<file path="src/rtl/cpu_pkg.sv">
// Shared types and widths for the memory stage.
package cpu_pkg;

  localparam int WORD_W   = 32;
  localparam int REGNUM_W = 5;

  typedef enum logic {
    IDLE = 1'b0,
    BUSY = 1'b1
  } mem_state_t;

  // MEM/WB pipeline register contents
  typedef struct packed {
    logic                wreg;
    logic                m2reg;
    logic [WORD_W-1:0]   mo;
    logic [WORD_W-1:0]   alu;
    logic [REGNUM_W-1:0] rn;
  } mem_wb_t;

  // Byte address to word-aligned address
  function automatic logic [WORD_W-1:0] word_addr(input logic [WORD_W-1:0] a);
    return {a[WORD_W-1:2], 2'b00};
  endfunction

endpackage

</file>
<file path="src/rtl/mem_access_ctrl_if.sv">
// Data-memory req/ack port. master = memory-stage controller, slave = memory.
interface mem_access_ctrl_if
  import cpu_pkg::*;
();

  logic              dmem_req;
  logic              dmem_we;
  logic [WORD_W-1:0] dmem_addr;
  logic [WORD_W-1:0] dmem_wdata;
  logic              dmem_ack;
  logic [WORD_W-1:0] dmem_rdata;

  modport master (
    output dmem_req, dmem_we, dmem_addr, dmem_wdata,
    input  dmem_ack, dmem_rdata
  );

  modport slave (
    input  dmem_req, dmem_we, dmem_addr, dmem_wdata,
    output dmem_ack, dmem_rdata
  );

endinterface

</file>
<file path="src/rtl/mem_wb_reg.sv">
// MEM/WB pipeline register: load takes a full record, bubble clears the
// write-back controls and leaves the data fields untouched.
module mem_wb_reg
  import cpu_pkg::*;
(
  input  logic    clk,
  input  logic    rst,
  input  logic    load,
  input  logic    bubble,
  input  mem_wb_t d,
  output mem_wb_t q
);

  // Register with async clear; load has priority over bubble
  always_ff @(posedge clk or posedge rst) begin
    if (rst) begin
      q <= '0;
    end else if (load) begin
      q <= d;
    end else if (bubble) begin
      q.wreg  <= 1'b0;
      q.m2reg <= 1'b0;
    end
  end

endmodule

</file>
<file path="src/rtl/mem_access_ctrl.sv">
// Memory-stage controller: issues req/ack data-memory accesses for loads and
// stores, stalls the front of the pipeline while an access is outstanding,
// and feeds the MEM/WB register.
// Optional: define MEM_TIMEOUT_EN to abort accesses that see no ack within
// TIMEOUT_CYCLES busy cycles (timeout_err pulses in the abort cycle).
module mem_access_ctrl
  import cpu_pkg::*;
#(
  parameter int TIMEOUT_CYCLES = 64,
  parameter int CNT_W          = 7
) (
  input  logic                clk,
  input  logic                rst,
  input  logic                mwreg,
  input  logic                mm2reg,
  input  logic                mwmem,
  input  logic [WORD_W-1:0]   malu,
  input  logic [REGNUM_W-1:0] mrn,
  input  logic [WORD_W-1:0]   di,
  mem_access_ctrl_if.master   dmem,
  output logic                stall,
  output logic                wwreg,
  output logic                wm2reg,
  output logic [WORD_W-1:0]   wmo,
  output logic [WORD_W-1:0]   walu,
  output logic [REGNUM_W-1:0] wrn,
  output logic                timeout_err
);

  if (TIMEOUT_CYCLES < 2 || (64'(1) << CNT_W) <= 64'(TIMEOUT_CYCLES)) begin : g_bad_param
    $error("mem_access_ctrl: TIMEOUT_CYCLES must be >= 2 and < 2**CNT_W");
  end

  mem_state_t          state_reg, state_next;
  logic                req_reg, we_reg;
  logic [WORD_W-1:0]   addr_reg, wdata_reg, alu_reg;
  logic                wreg_reg, m2reg_reg;
  logic [REGNUM_W-1:0] rn_reg;
  logic                acc, abort;
  logic                wb_load, wb_bubble;
  mem_wb_t             wb_d, wb_q;

  // A store wins when both load and store are flagged
  assign acc = mwmem | mm2reg;

`ifdef MEM_TIMEOUT_EN
  logic [CNT_W-1:0] cnt_reg;

  // Busy-cycle counter; held at zero while idle so every access starts at 0
  always_ff @(posedge clk or posedge rst) begin
    if (rst) begin
      cnt_reg <= '0;
    end else if (state_reg == IDLE) begin
      cnt_reg <= '0;
    end else if (!dmem.dmem_ack) begin
      cnt_reg <= cnt_reg + CNT_W'(1);
    end
  end

  // An ack in the last allowed cycle completes normally instead of aborting
  assign abort = (state_reg == BUSY) && !dmem.dmem_ack &&
                 (cnt_reg == CNT_W'(TIMEOUT_CYCLES - 1));
`else
  assign abort = 1'b0;
`endif

  assign timeout_err = abort;

  // FSM state register
  always_ff @(posedge clk or posedge rst) begin
    if (rst) state_reg <= IDLE;
    else     state_reg <= state_next;
  end

  // Next state, stall and MEM/WB load selection
  always_comb begin
    state_next = state_reg;
    stall      = 1'b0;
    wb_load    = 1'b0;
    wb_bubble  = 1'b0;
    wb_d       = '0;
    case (state_reg)
      IDLE: begin
        if (acc) begin
          stall      = 1'b1;
          wb_bubble  = 1'b1;
          state_next = BUSY;
        end else begin
          wb_load    = 1'b1;
          wb_d.wreg  = mwreg;
          wb_d.alu   = malu;
          wb_d.rn    = mrn;
        end
      end
      BUSY: begin
        if (dmem.dmem_ack) begin
          wb_load    = 1'b1;
          wb_d.wreg  = wreg_reg;
          wb_d.m2reg = m2reg_reg;
          wb_d.mo    = m2reg_reg ? dmem.dmem_rdata : '0;
          wb_d.alu   = alu_reg;
          wb_d.rn    = rn_reg;
          state_next = IDLE;
        end else if (abort) begin
          // wreg stays 0 so a load that never returned is not written back
          wb_load    = 1'b1;
          wb_d.alu   = alu_reg;
          wb_d.rn    = rn_reg;
          state_next = IDLE;
        end else begin
          stall      = 1'b1;
          wb_bubble  = 1'b1;
        end
      end
      default: state_next = IDLE;
    endcase
  end

  // Capture the access at issue; EX/MEM is frozen, but the port must not
  // depend on upstream behaviour while the request is outstanding
  always_ff @(posedge clk or posedge rst) begin
    if (rst) begin
      req_reg   <= 1'b0;
      we_reg    <= 1'b0;
      addr_reg  <= '0;
      wdata_reg <= '0;
      wreg_reg  <= 1'b0;
      m2reg_reg <= 1'b0;
      alu_reg   <= '0;
      rn_reg    <= '0;
    end else begin
      req_reg <= (state_next == BUSY);
      if (state_reg == IDLE && acc) begin
        we_reg    <= mwmem;
        addr_reg  <= word_addr(malu);
        wdata_reg <= di;
        wreg_reg  <= mwreg;
        m2reg_reg <= mm2reg & ~mwmem;
        alu_reg   <= malu;
        rn_reg    <= mrn;
      end
    end
  end

  assign dmem.dmem_req   = req_reg;
  assign dmem.dmem_we    = we_reg;
  assign dmem.dmem_addr  = addr_reg;
  assign dmem.dmem_wdata = wdata_reg;

  mem_wb_reg u_mem_wb_reg (
    .clk    (clk),
    .rst    (rst),
    .load   (wb_load),
    .bubble (wb_bubble),
    .d      (wb_d),
    .q      (wb_q)
  );

  assign wwreg  = wb_q.wreg;
  assign wm2reg = wb_q.m2reg;
  assign wmo    = wb_q.mo;
  assign walu   = wb_q.alu;
  assign wrn    = wb_q.rn;

endmodule

</file>
<file path="src/flat_wrapper.sv">
// flat-port wrapper written by rule: the top's interface ports become plain ports
module mem_access_ctrl_flat import cpu_pkg::*;
#(
  parameter int TIMEOUT_CYCLES = 64,
  parameter int CNT_W          = 7
)
  (clk, rst, mwreg, mm2reg, mwmem, malu, mrn, di, stall, wwreg, wm2reg, wmo, walu, wrn, timeout_err, dmem_dmem_req, dmem_dmem_we, dmem_dmem_addr, dmem_dmem_wdata, dmem_dmem_ack, dmem_dmem_rdata);
  mem_access_ctrl_if dmem_i ();
  input  logic clk;
  input  logic rst;
  input  logic mwreg;
  input  logic mm2reg;
  input  logic mwmem;
  input  logic [WORD_W-1:0] malu;
  input  logic [REGNUM_W-1:0] mrn;
  input  logic [WORD_W-1:0] di;
  output logic stall;
  output logic wwreg;
  output logic wm2reg;
  output logic [WORD_W-1:0] wmo;
  output logic [WORD_W-1:0] walu;
  output logic [REGNUM_W-1:0] wrn;
  output logic timeout_err;
  output wire logic [$bits(dmem_i.dmem_req)-1:0] dmem_dmem_req;
  output wire logic [$bits(dmem_i.dmem_we)-1:0] dmem_dmem_we;
  output wire logic [$bits(dmem_i.dmem_addr)-1:0] dmem_dmem_addr;
  output wire logic [$bits(dmem_i.dmem_wdata)-1:0] dmem_dmem_wdata;
  input wire logic [$bits(dmem_i.dmem_ack)-1:0] dmem_dmem_ack;
  input wire logic [$bits(dmem_i.dmem_rdata)-1:0] dmem_dmem_rdata;
  assign dmem_dmem_req = dmem_i.dmem_req;
  assign dmem_dmem_we = dmem_i.dmem_we;
  assign dmem_dmem_addr = dmem_i.dmem_addr;
  assign dmem_dmem_wdata = dmem_i.dmem_wdata;
  assign dmem_i.dmem_ack = dmem_dmem_ack;
  assign dmem_i.dmem_rdata = dmem_dmem_rdata;
  mem_access_ctrl #(.TIMEOUT_CYCLES(TIMEOUT_CYCLES), .CNT_W(CNT_W)) u_core (.clk(clk), .rst(rst), .mwreg(mwreg), .mm2reg(mm2reg), .mwmem(mwmem), .malu(malu), .mrn(mrn), .di(di), .dmem(dmem_i), .stall(stall), .wwreg(wwreg), .wm2reg(wm2reg), .wmo(wmo), .walu(walu), .wrn(wrn), .timeout_err(timeout_err));
endmodule
</file>
<file path="config.mk">
export PLATFORM = asap7
export DESIGN_NAME = mem_access_ctrl_flat
export DESIGN_NICKNAME = d
export VERILOG_FILES = /design/src/rtl/cpu_pkg.sv /design/src/rtl/mem_access_ctrl_if.sv /design/src/rtl/mem_wb_reg.sv /design/src/rtl/mem_access_ctrl.sv /design/src/flat_wrapper.sv
export SDC_FILE = /design/constraint.sdc
export NUM_CORES = 1
export LEC_CHECK = 0
export ABC_AREA = 1
export BUFFER_PORTS_ARGS = -buffer_cell BUFx2_ASAP7_75t_R
export CAP_MARGIN = 10
export CORE_MARGIN = 3
export CORE_UTILIZATION = 59
export CORNER = BC
export DETAILED_ROUTE_END_ITERATION = 16
export PLACE_DENSITY_LB_ADDON = 0.25
export REMOVE_ABC_BUFFERS = 1
export SLEW_MARGIN = 20
export SYNTH_ARGS = -nofsm -noshare
export SYNTH_HDL_FRONTEND = slang
export SYNTH_HIERARCHICAL = 1
export SYNTH_MINIMUM_KEEP_SIZE = 0
export SYNTH_SLANG_ARGS = --single-unit
</file>
<file path="constraint.sdc">
# times in ps, capacitances in fF
create_clock -name clk -period 520 [get_ports clk]
set_input_delay 0 -clock clk [delete_from_list [all_inputs] [get_ports clk]]
set_output_delay 0 -clock clk [all_outputs]
set_load 1 [all_outputs]
</file>
== Word-level counts from Yosys, hierarchy flattened ==
Cells that the tools add are included.
Word-level totals
  word-level logic and storage cells: 35
  output and inout bits: 139
  bits in registers: 174
Operators by class
  reductions and logical operators: 2
  muxes and demuxes: 16
  bitwise operators: 4
Operator list (number)
  $mux W37: 2
  $pmux W37 S2: 1
  $mux W34: 1
  $mux W33: 1
  $mux W32: 1
  $pmux W1 S2: 3
  $mux W1: 5
  $mux W2: 2
  $not A1 Y1: 2
  $reduce_bool A2 Y1: 1
  $and A1 B1 Y1: 1
  $logic_and A1 B1 Y1: 1
  $or A1 B1 Y1: 1

== Longest topological paths before layout ==
Gate-level depths: netlist of run 1.
  depth in word-level cells: 5
  depth in mapped cells: 9
  mapped depth without buffers: 8

== By module ==
The synthesis of run 1 kept the hierarchy.
Modules (own cells, without submodules)
  mem_access_ctrl: seq. area each 27.673 sq um, area each 68.861 sq um, instances 1, cells each 582
  mem_wb_reg: seq. area each 26.915 sq um, area each 48.158 sq um, instances 1, cells each 305

== Worst setup path after synthesis of run 1 ==
OpenSTA, ideal clock, no wires.
  path kind: register to register
  from: register, netlist name u_core/dmem.dmem_req
  to: register u_core/u_mem_wb_reg/q[0] (netlist name)
  clock period less this slack: 190.5 ps
  setup slack: 329.5 ps
  setup time: 15.2 ps
  arrival: 175.4 ps
  path buffers: 5
  stages on the path, launching flop included: 9
  cells stage by stage: DFFASRHQNx1 -> BUFx6f -> NAND3x1 -> BUFx3 -> NAND2x1 -> BUFx6f -> BUFx12f -> BUFx4f -> OAI21x1
RTL lines
  end: declaration: RTL line mem_wb_reg.sv:11  | output mem_wb_t q

==> impl_metrics.yaml, run 1 <==
route:
  drtAntennaViolNets: 0
  post_drt_wl_per_cell_um: 2.53
  firstDrtPassIters: 4
  drt_wl_total_um: 4660
  drtIter0Drc: 250
  drc: 0
  viasPerCell: 6.53
  vias: 12029
power_and_ir_drop:
  power.density_nw_per_um2: 8130
  power_leakage_nw: 97.4
  vdd_ir_drop_max_mv: 3.14
cells_and_area:
  area_growth_pct: 54.1
  multi_input_comb_area_um2: 46.5
  fillers: 483
  largest_reg_flops: 71
  drive_gt1_frac: 0.474
  num_antenna_cells: 0
  final_area_um2: 180
  fin_util: 0.933
  fin_nets: 1836
  layout.area.seq_um2: 54.6
critical_path:
  rrSetupSlack_ps: 162
  r2r_end: "u_core/u_mem_wb_reg/q[42]"
  worstPathArrival_ps: 410
  r2r_start: "u_core/dmem.dmem_req"
  crit_path_max_fanout: 58
  worst_r2r_path_depth: 7
  setup.worst_path.start_class: "flip-flop"
  crit_type: "flip-flop to flip-flop"
  end_kind: "flip-flop"
  cp.required_ps: 572
clock_tree:
  clockBufferDepth: 2
  cts_buffers: 17
  clock_sinks: 144
  cts_tree: "built"
  cts-htree-levels: 4
  clock_latency_ps: 63
  clk_pin_slew_ps: 12
  cts_setup_buffers: 0
  clock-root-buffer: "BUFx4"
global_route:
  grt_pass1_wl_um: 5280
  first_global_vias: 9101
  gr-total-overflow: 0
  use_m3: 0.202
  grt_max_degree: 74
  grt_usage: 0.104
  grt_use_m2: 0.210
  top_usage_layer: "M2"
  globalRoutem4Util: 0.0646
sta:
  fmax_mhz: 2790
  min_period_ps: 358
  setup_violations: 0
  timing.hold.ws_ps: 0.816
  clock_skew_ps: 3.74
  slew_headroom: 0.224
  rsz0062_at_grt: "no"
  fin_ws_ps: 162
  tightestPinTransition_ps: 248
  hold_viol: 0
  tns_ps: 0
  slew_violations: 0
  finalCritPeriodShare: 0.688
synthesis:
  synth_seq_cells: 144
  synth_cells: 887
  yosysWarnings: 34
  ys_types: 19
  seq_area_frac_synth: 0.466
  synthesis.area_per_instance_um2: 0.132
  syn_area_um2: 117
floorplanning:
  die_w_um: 20.1
  dieArea_um2: 403
  io_pins: 246
  coreArea_um2: 193
  rows: 51
  dieHeight_um: 20.1
  start_util: 0.605
job:
  drv_cap: 0
hold_path:
  min_path_type: "primary input to flip-flop"
  min_from: "malu[1]"
  min_path_cells: 8
  hold_end: "u_core/u_mem_wb_reg/q[6]"
placed_design:
  dpl.hpwl_um: 2140
  gp_congestion: 0.542
  numPortBuffers: 242
  placed_cell_area_um2: 137
  pre_cts_ws_ps: 192
outcome:
  status: "completed"
-- metal layers --
metal  part of all wire  routed length, um  vias up
M7               0.0019                  9        -
M6                    0                  0        4
M5                0.047                217        4
M4                 0.18                841      182
M3                 0.50               2320     1502
M2                 0.27               1270     6254
M1                    -                  -     4083
-- area by class of cell --
| class | count | area share |
|---|---|---|
| inverter | 191 | 0.0469 |
| clock buffer | 25 | 0.0269 |
| multi-input combinational | 471 | 0.258 |
| timing repair buffer | 757 | 0.310 |
| clock inverter | 6 | 0.00283 |
| tie | 147 | 0.0357 |
| tap | 102 | 0.0165 |
| sequential | 144 | 0.303 |
-- cells in the mapped netlist --
master	number	share of area
NAND2x1	290	0.22
OAI21x1	110	0.11
NAND2x2	32	0.040
NAND3x1	1	0.0014
AO21x1	1	0.00075
BUFx3	7	0.0052
BUFx4f	6	0.0060
TIELOx1	1	0.00037
DFFASRHQNx1	144	0.47
BUFx2	52	0.032
INVx1	190	0.071
AND2x2	1	0.00075
AND3x1	33	0.025
TIEHIx1	2	0.00075
BUFx12f	4	0.0090
NOR2x1	1	0.00075
INVx6	1	0.0010
BUFx6f	9	0.011
AOI21x1	2	0.0020
-- metrics by stage --
step / total power, mW / std cells
after floorplan: 0.761 / 953
after global placement: 0.860 / 1305
after detailed placement: 0.865 / 1305
after CTS: 1.37 / 1604
after global routing: 1.49 / 1843
final: 1.47 / 1843
-- critical path, cell delays in order, from the launching register on --
cell	delay, ps
DFFASRHQNx1	73
NOR2x2	62
INVx1	27
NAND2x2	43
BUFx6f	43
NAND2x1	28
BUFx2	19
OAI21x1	8
-- cell families after synthesis --
| family | synth area share |
|---|---|
| AND/OR/NAND/NOR | 0.284 |
| buffers and inverters | 0.136 |
| flip-flops | 0.466 |
| AO/OA/AOI/OAI | 0.112 |
| other | 0.00112 |
-- worst max path at each step --
stage	from	endpoint	slack [ps]	cells after the start
final	u_core/dmem.dmem_req	u_core/u_mem_wb_reg/q[42]	162	7
after global routing	u_core/dmem.dmem_req	u_core/u_mem_wb_reg/q[59]	165	7
after CTS	u_core/dmem.dmem_req	u_core/u_mem_wb_reg/q[34]	190	6
after detailed placement	u_core/dmem.dmem_req	u_core/u_mem_wb_reg/q[25]	192	6
after global placement	u_core/dmem.dmem_req	u_core/u_mem_wb_reg/q[28]	195	6
after floorplan	u_core/dmem.dmem_req	u_core/u_mem_wb_reg/q[69]	-373	7
-- report_power, final --
part	switching, mW	internal (mW)	leakage (nW)
combinational	0.314	0.250	76.7
clock	0.178	0.266	4.96
sequential	0.0446	0.414	15.8
total	0.537	0.929	97.4
-- timing repair --
action	4_1_cts	5_1_grt
hold buffers	268	237
endpoints found under the hold margin	162	195
gates resized for setup	0	0
-- placed cells by master (no fill, tap or decap), types with 2 or more instances in the layout --
master	synthesis	layout
TIELOx1	1	3
OAI21x1	110	110
BUFx16f	0	2
BUFx6f	9	3
AOI21x1	2	2
INVx3	0	2
BUFx10	0	16
BUFx2	52	749
NAND2x1	290	289
INVx1	190	188
INVx4	0	3
AND3x1	33	33
NAND2x2	32	33
TIEHIx1	2	144
DFFASRHQNx1	144	144
BUFx12	0	5
BUFx3	7	5
INVx2	0	2
Power figures use the tool's default switching activity.
==> inputs of run 2 (changes only) <==
Settings changed: ABC_AREA 1 to 0, CORE_UTILIZATION 59 to 54.
Clock period 520 ps to 340 ps, I/O delays scaled along.
==> run 2 against run 1 <==
Effect of this change:
- final cell count fell by 7.2%
- sequential cell count unchanged
- die area is 1.4% higher
- clock skew shrank 0.24 ps
- fmax increased by 19%
- wire length decreased by 18%
- register-to-register slack worse by 120 ps
- sequential power increased by 85%
- worst hold slack better by 1.2 ps
- largest cell class is now sequential cells
- largest power group unchanged
==> impl_metrics.yaml, run 2 <==
synthesis:
  synth_area_leader_cell: "DFFASRHQNx1"
  synth-main-ff-cell: "DFFASRHQNx1"
  yosysMostFrequentCell: "INVx1"
  synthesis.area_per_instance_um2: 0.130
  seq_area_frac_synth: 0.499
  netlist_top_cells_count: "INVx1 (208), DFFASRHQNx1 (144), NAND2x1 (140)"
  synthTopCellsByArea: "DFFASRHQNx1 (50%), OA21x2 (13%), NAND2x1 (11%), INVx1 (8.3%), BUFx2 (4.2%)"
  synth_top_area_share: 0.499
  synth_seq_cells: 144
  ys_async_sr_fraction: 1.00
  ys_types: 22
  synth_cells: 838
  yosysWarnings: 34
  syn_area_um2: 109
clock_tree:
  clock_latency_ps: 61
  cts-htree-levels: 4
  cts_buffers: 17
  cts_resized: 0
  cts_tree: "built"
  clockBufferDepth: 2
  cts_hold_buf: 260
  clock_sinks: 144
  clock-root-buffer: "BUFx4"
  clk_pin_slew_ps: 13
  cts_setup_buffers: 0
floorplanning:
  dieArea_um2: 409
  dieHeight_um: 20.2
  die_w_um: 20.2
  io_pins: 246
  start_util: 0.559
  coreArea_um2: 196
  rows: 51
critical_path:
  crit_path_max_fanout: 80
  crit_type: "flip-flop to flip-flop"
  setup.worst_path.start_class: "flip-flop"
  cp.required_ps: 386
  worstSetupPathDepth: 6
  r2r_end: "u_core/alu_reg[4]"
  worstPathArrival_ps: 348
  worst_r2r_path_depth: 6
  r2r_start: "u_core/dmem.dmem_req"
  crit_chain: "BUFx6f -> OAI21x1 -> BUFx6f -> NAND2x1 -> OA21x2 -> BUFx2"
  cp_top_family: "buffers and inverters"
  rrSetupSlack_ps: 38
  crit_buf_inv: 3
  critPathMostFrequentCell: "BUFx6f"
  cpPeakStageDelay_ps: 53
  end_kind: "flip-flop"
  crit_slowest_cell: "DFFASRHQNx1"
cells_and_area:
  fin_nets: 1703
  area_growth_pct: 52.5
  num_antenna_cells: 0
  final_cell_mix: "BUFx2 (669), INVx1 (206), DFFASRHQNx1 (144), TIEHIx1 (144), NAND2x1 (140)"
  final_common_cell: "BUFx2"
  largest_reg_flops: 71
  drive_gt1_frac: 0.551
power_and_ir_drop:
  power.density_nw_per_um2: 14200
  swShare: 0.331
  clkPwrFrac: 0.259
  combPwrFrac: 0.383
  share_seq_of_total_power: 0.359
  intPower_mw: 1.58
  vdd_ir_drop_max_mv: 5.16
  finalPower_mw: 2.37
  power_leakage_nw: 85.5
  switching_power_mw: 0.783
route:
  drc: 0
  drtIter0Drc: 250
  firstDrtPassIters: 4
  viasPerCell: 6.21
  drtAntennaViolNets: 0
  vias: 10630
  post_drt_wl_per_cell_um: 2.23
  drt_wl_total_um: 3810
placed_design:
  gp_congestion: 0.536
  numPortBuffers: 242
  dpl.hpwl_um: 2080
  pre_cts_ws_ps: 97.4
sta:
  setup_violations: 0
  rsz0062_at_grt: "no"
  clock_skew_ps: 3.50
  tns_ps: 0
  tightestPinTransition_ps: 246
  fmax_mhz: 3310
  hold_viol: 0
  fin_ws_ps: 38.2
  min_period_ps: 302
  slew_headroom: 0.232
  slew_violations: 0
  finalCritPeriodShare: 0.888
outcome:
  status: "completed"
global_route:
  grt_pass1_wl_um: 4730
  top_usage_layer: "M2"
  use_m3: 0.174
  grt_use_m2: 0.175
  grt_usage: 0.0913
  first_global_vias: 8832
  gr-total-overflow: 0
  grt_max_degree: 81
  globalRoutem4Util: 0.0672
hold_path:
  min_path_type: "primary input to flip-flop"
  min_from: "di[1]"
  hold_end: "u_core/dmem.dmem_wdata[1]"
  min_path_cells: 6
job:
  drv_cap: 0
## run 2: cell count changes after synthesis, sizes merged, moves of 18 or more
| cell | previous run | this run |
|---|---|---|
| OAI21 | 110 | 1 |
| AND2 | 1 | 33 |
| AND3 | 33 | 1 |
| NAND2 | 322 | 140 |
| INV | 191 | 209 |
| AO32 | 0 | 38 |
| NOR2 | 1 | 38 |
| OA21 | 0 | 139 |
## run 2: worst max path at each step
stage | startpoint | end | slack [ps]
floorplan | u_core/dmem.dmem_req | u_core/alu_reg[0] | -412
global placement | u_core/dmem.dmem_req | u_core/dmem.dmem_wdata[30] | 103
detailed placement | u_core/dmem.dmem_req | u_core/dmem.dmem_wdata[15] | 97
CTS | u_core/dmem.dmem_req | u_core/dmem.dmem_wdata[15] | 82
global route | u_core/dmem.dmem_req | u_core/dmem.dmem_wdata[24] | 57
finish | u_core/dmem.dmem_req | u_core/alu_reg[4] | 38
## run 2: kinds of logic after synthesis
group	after synthesis	synth area share
simple gates	214	0.171
buf+inv	293	0.151
other cells	3	0.00120
flops	144	0.499
compound gates	184	0.177
## run 2: cell type report
class	instances	area (um2)
tie cells	147	6.43
inverters	209	9.20
well taps	102	2.97
multi-input cells	398	38.1
flip-flops and latches	144	54.6
repair buffers	679	50.5
clock buffers	21	3.92
clock inverters	11	0.977
fillers	700	28.9
## run 2: power groups by stage
stage	clock [mW]	sequential, mW	combinational [mW]
2_1_floorplan	0	0.857	0.541
3_3_place_gp	0	0.853	0.704
3_5_place_dp	0	0.854	0.712
4_1_cts	0.611	0.843	0.833
5_1_grt	0.630	0.854	0.946
6_report	0.612	0.849	0.906
## run 2: metal layers
layer  vias up  routed length (um)
M1        3863                   -
M2        5588                1110
M3        1041                1840
M4         138                 677
M5           0                 178
M6           0                   0
M7           -                   0
## run 2: worst reg2reg max path, stage by stage, from the launching register on
cell and delay (ps):
DFFASRHQNx1 53, BUFx6f 43, OAI21x1 47, BUFx6f 28
NAND2x1 82, OA21x2 20, BUFx2 14
## run 2: stage by stage
stage / hold slack [ps] / instance area [um2] / instances / utilization
after floorplan: -4.94 / 108 / 898 / -
after global placement: 13.4 / 130 / 1252 / 0.666
after detailed placement: 14.3 / 130 / 1252 / 0.666
after CTS: -31.1 / 154 / 1544 / 0.788
after global routing: 0.290 / 167 / 1711 / 0.852
final: 2.02 / 167 / 1711 / 0.852
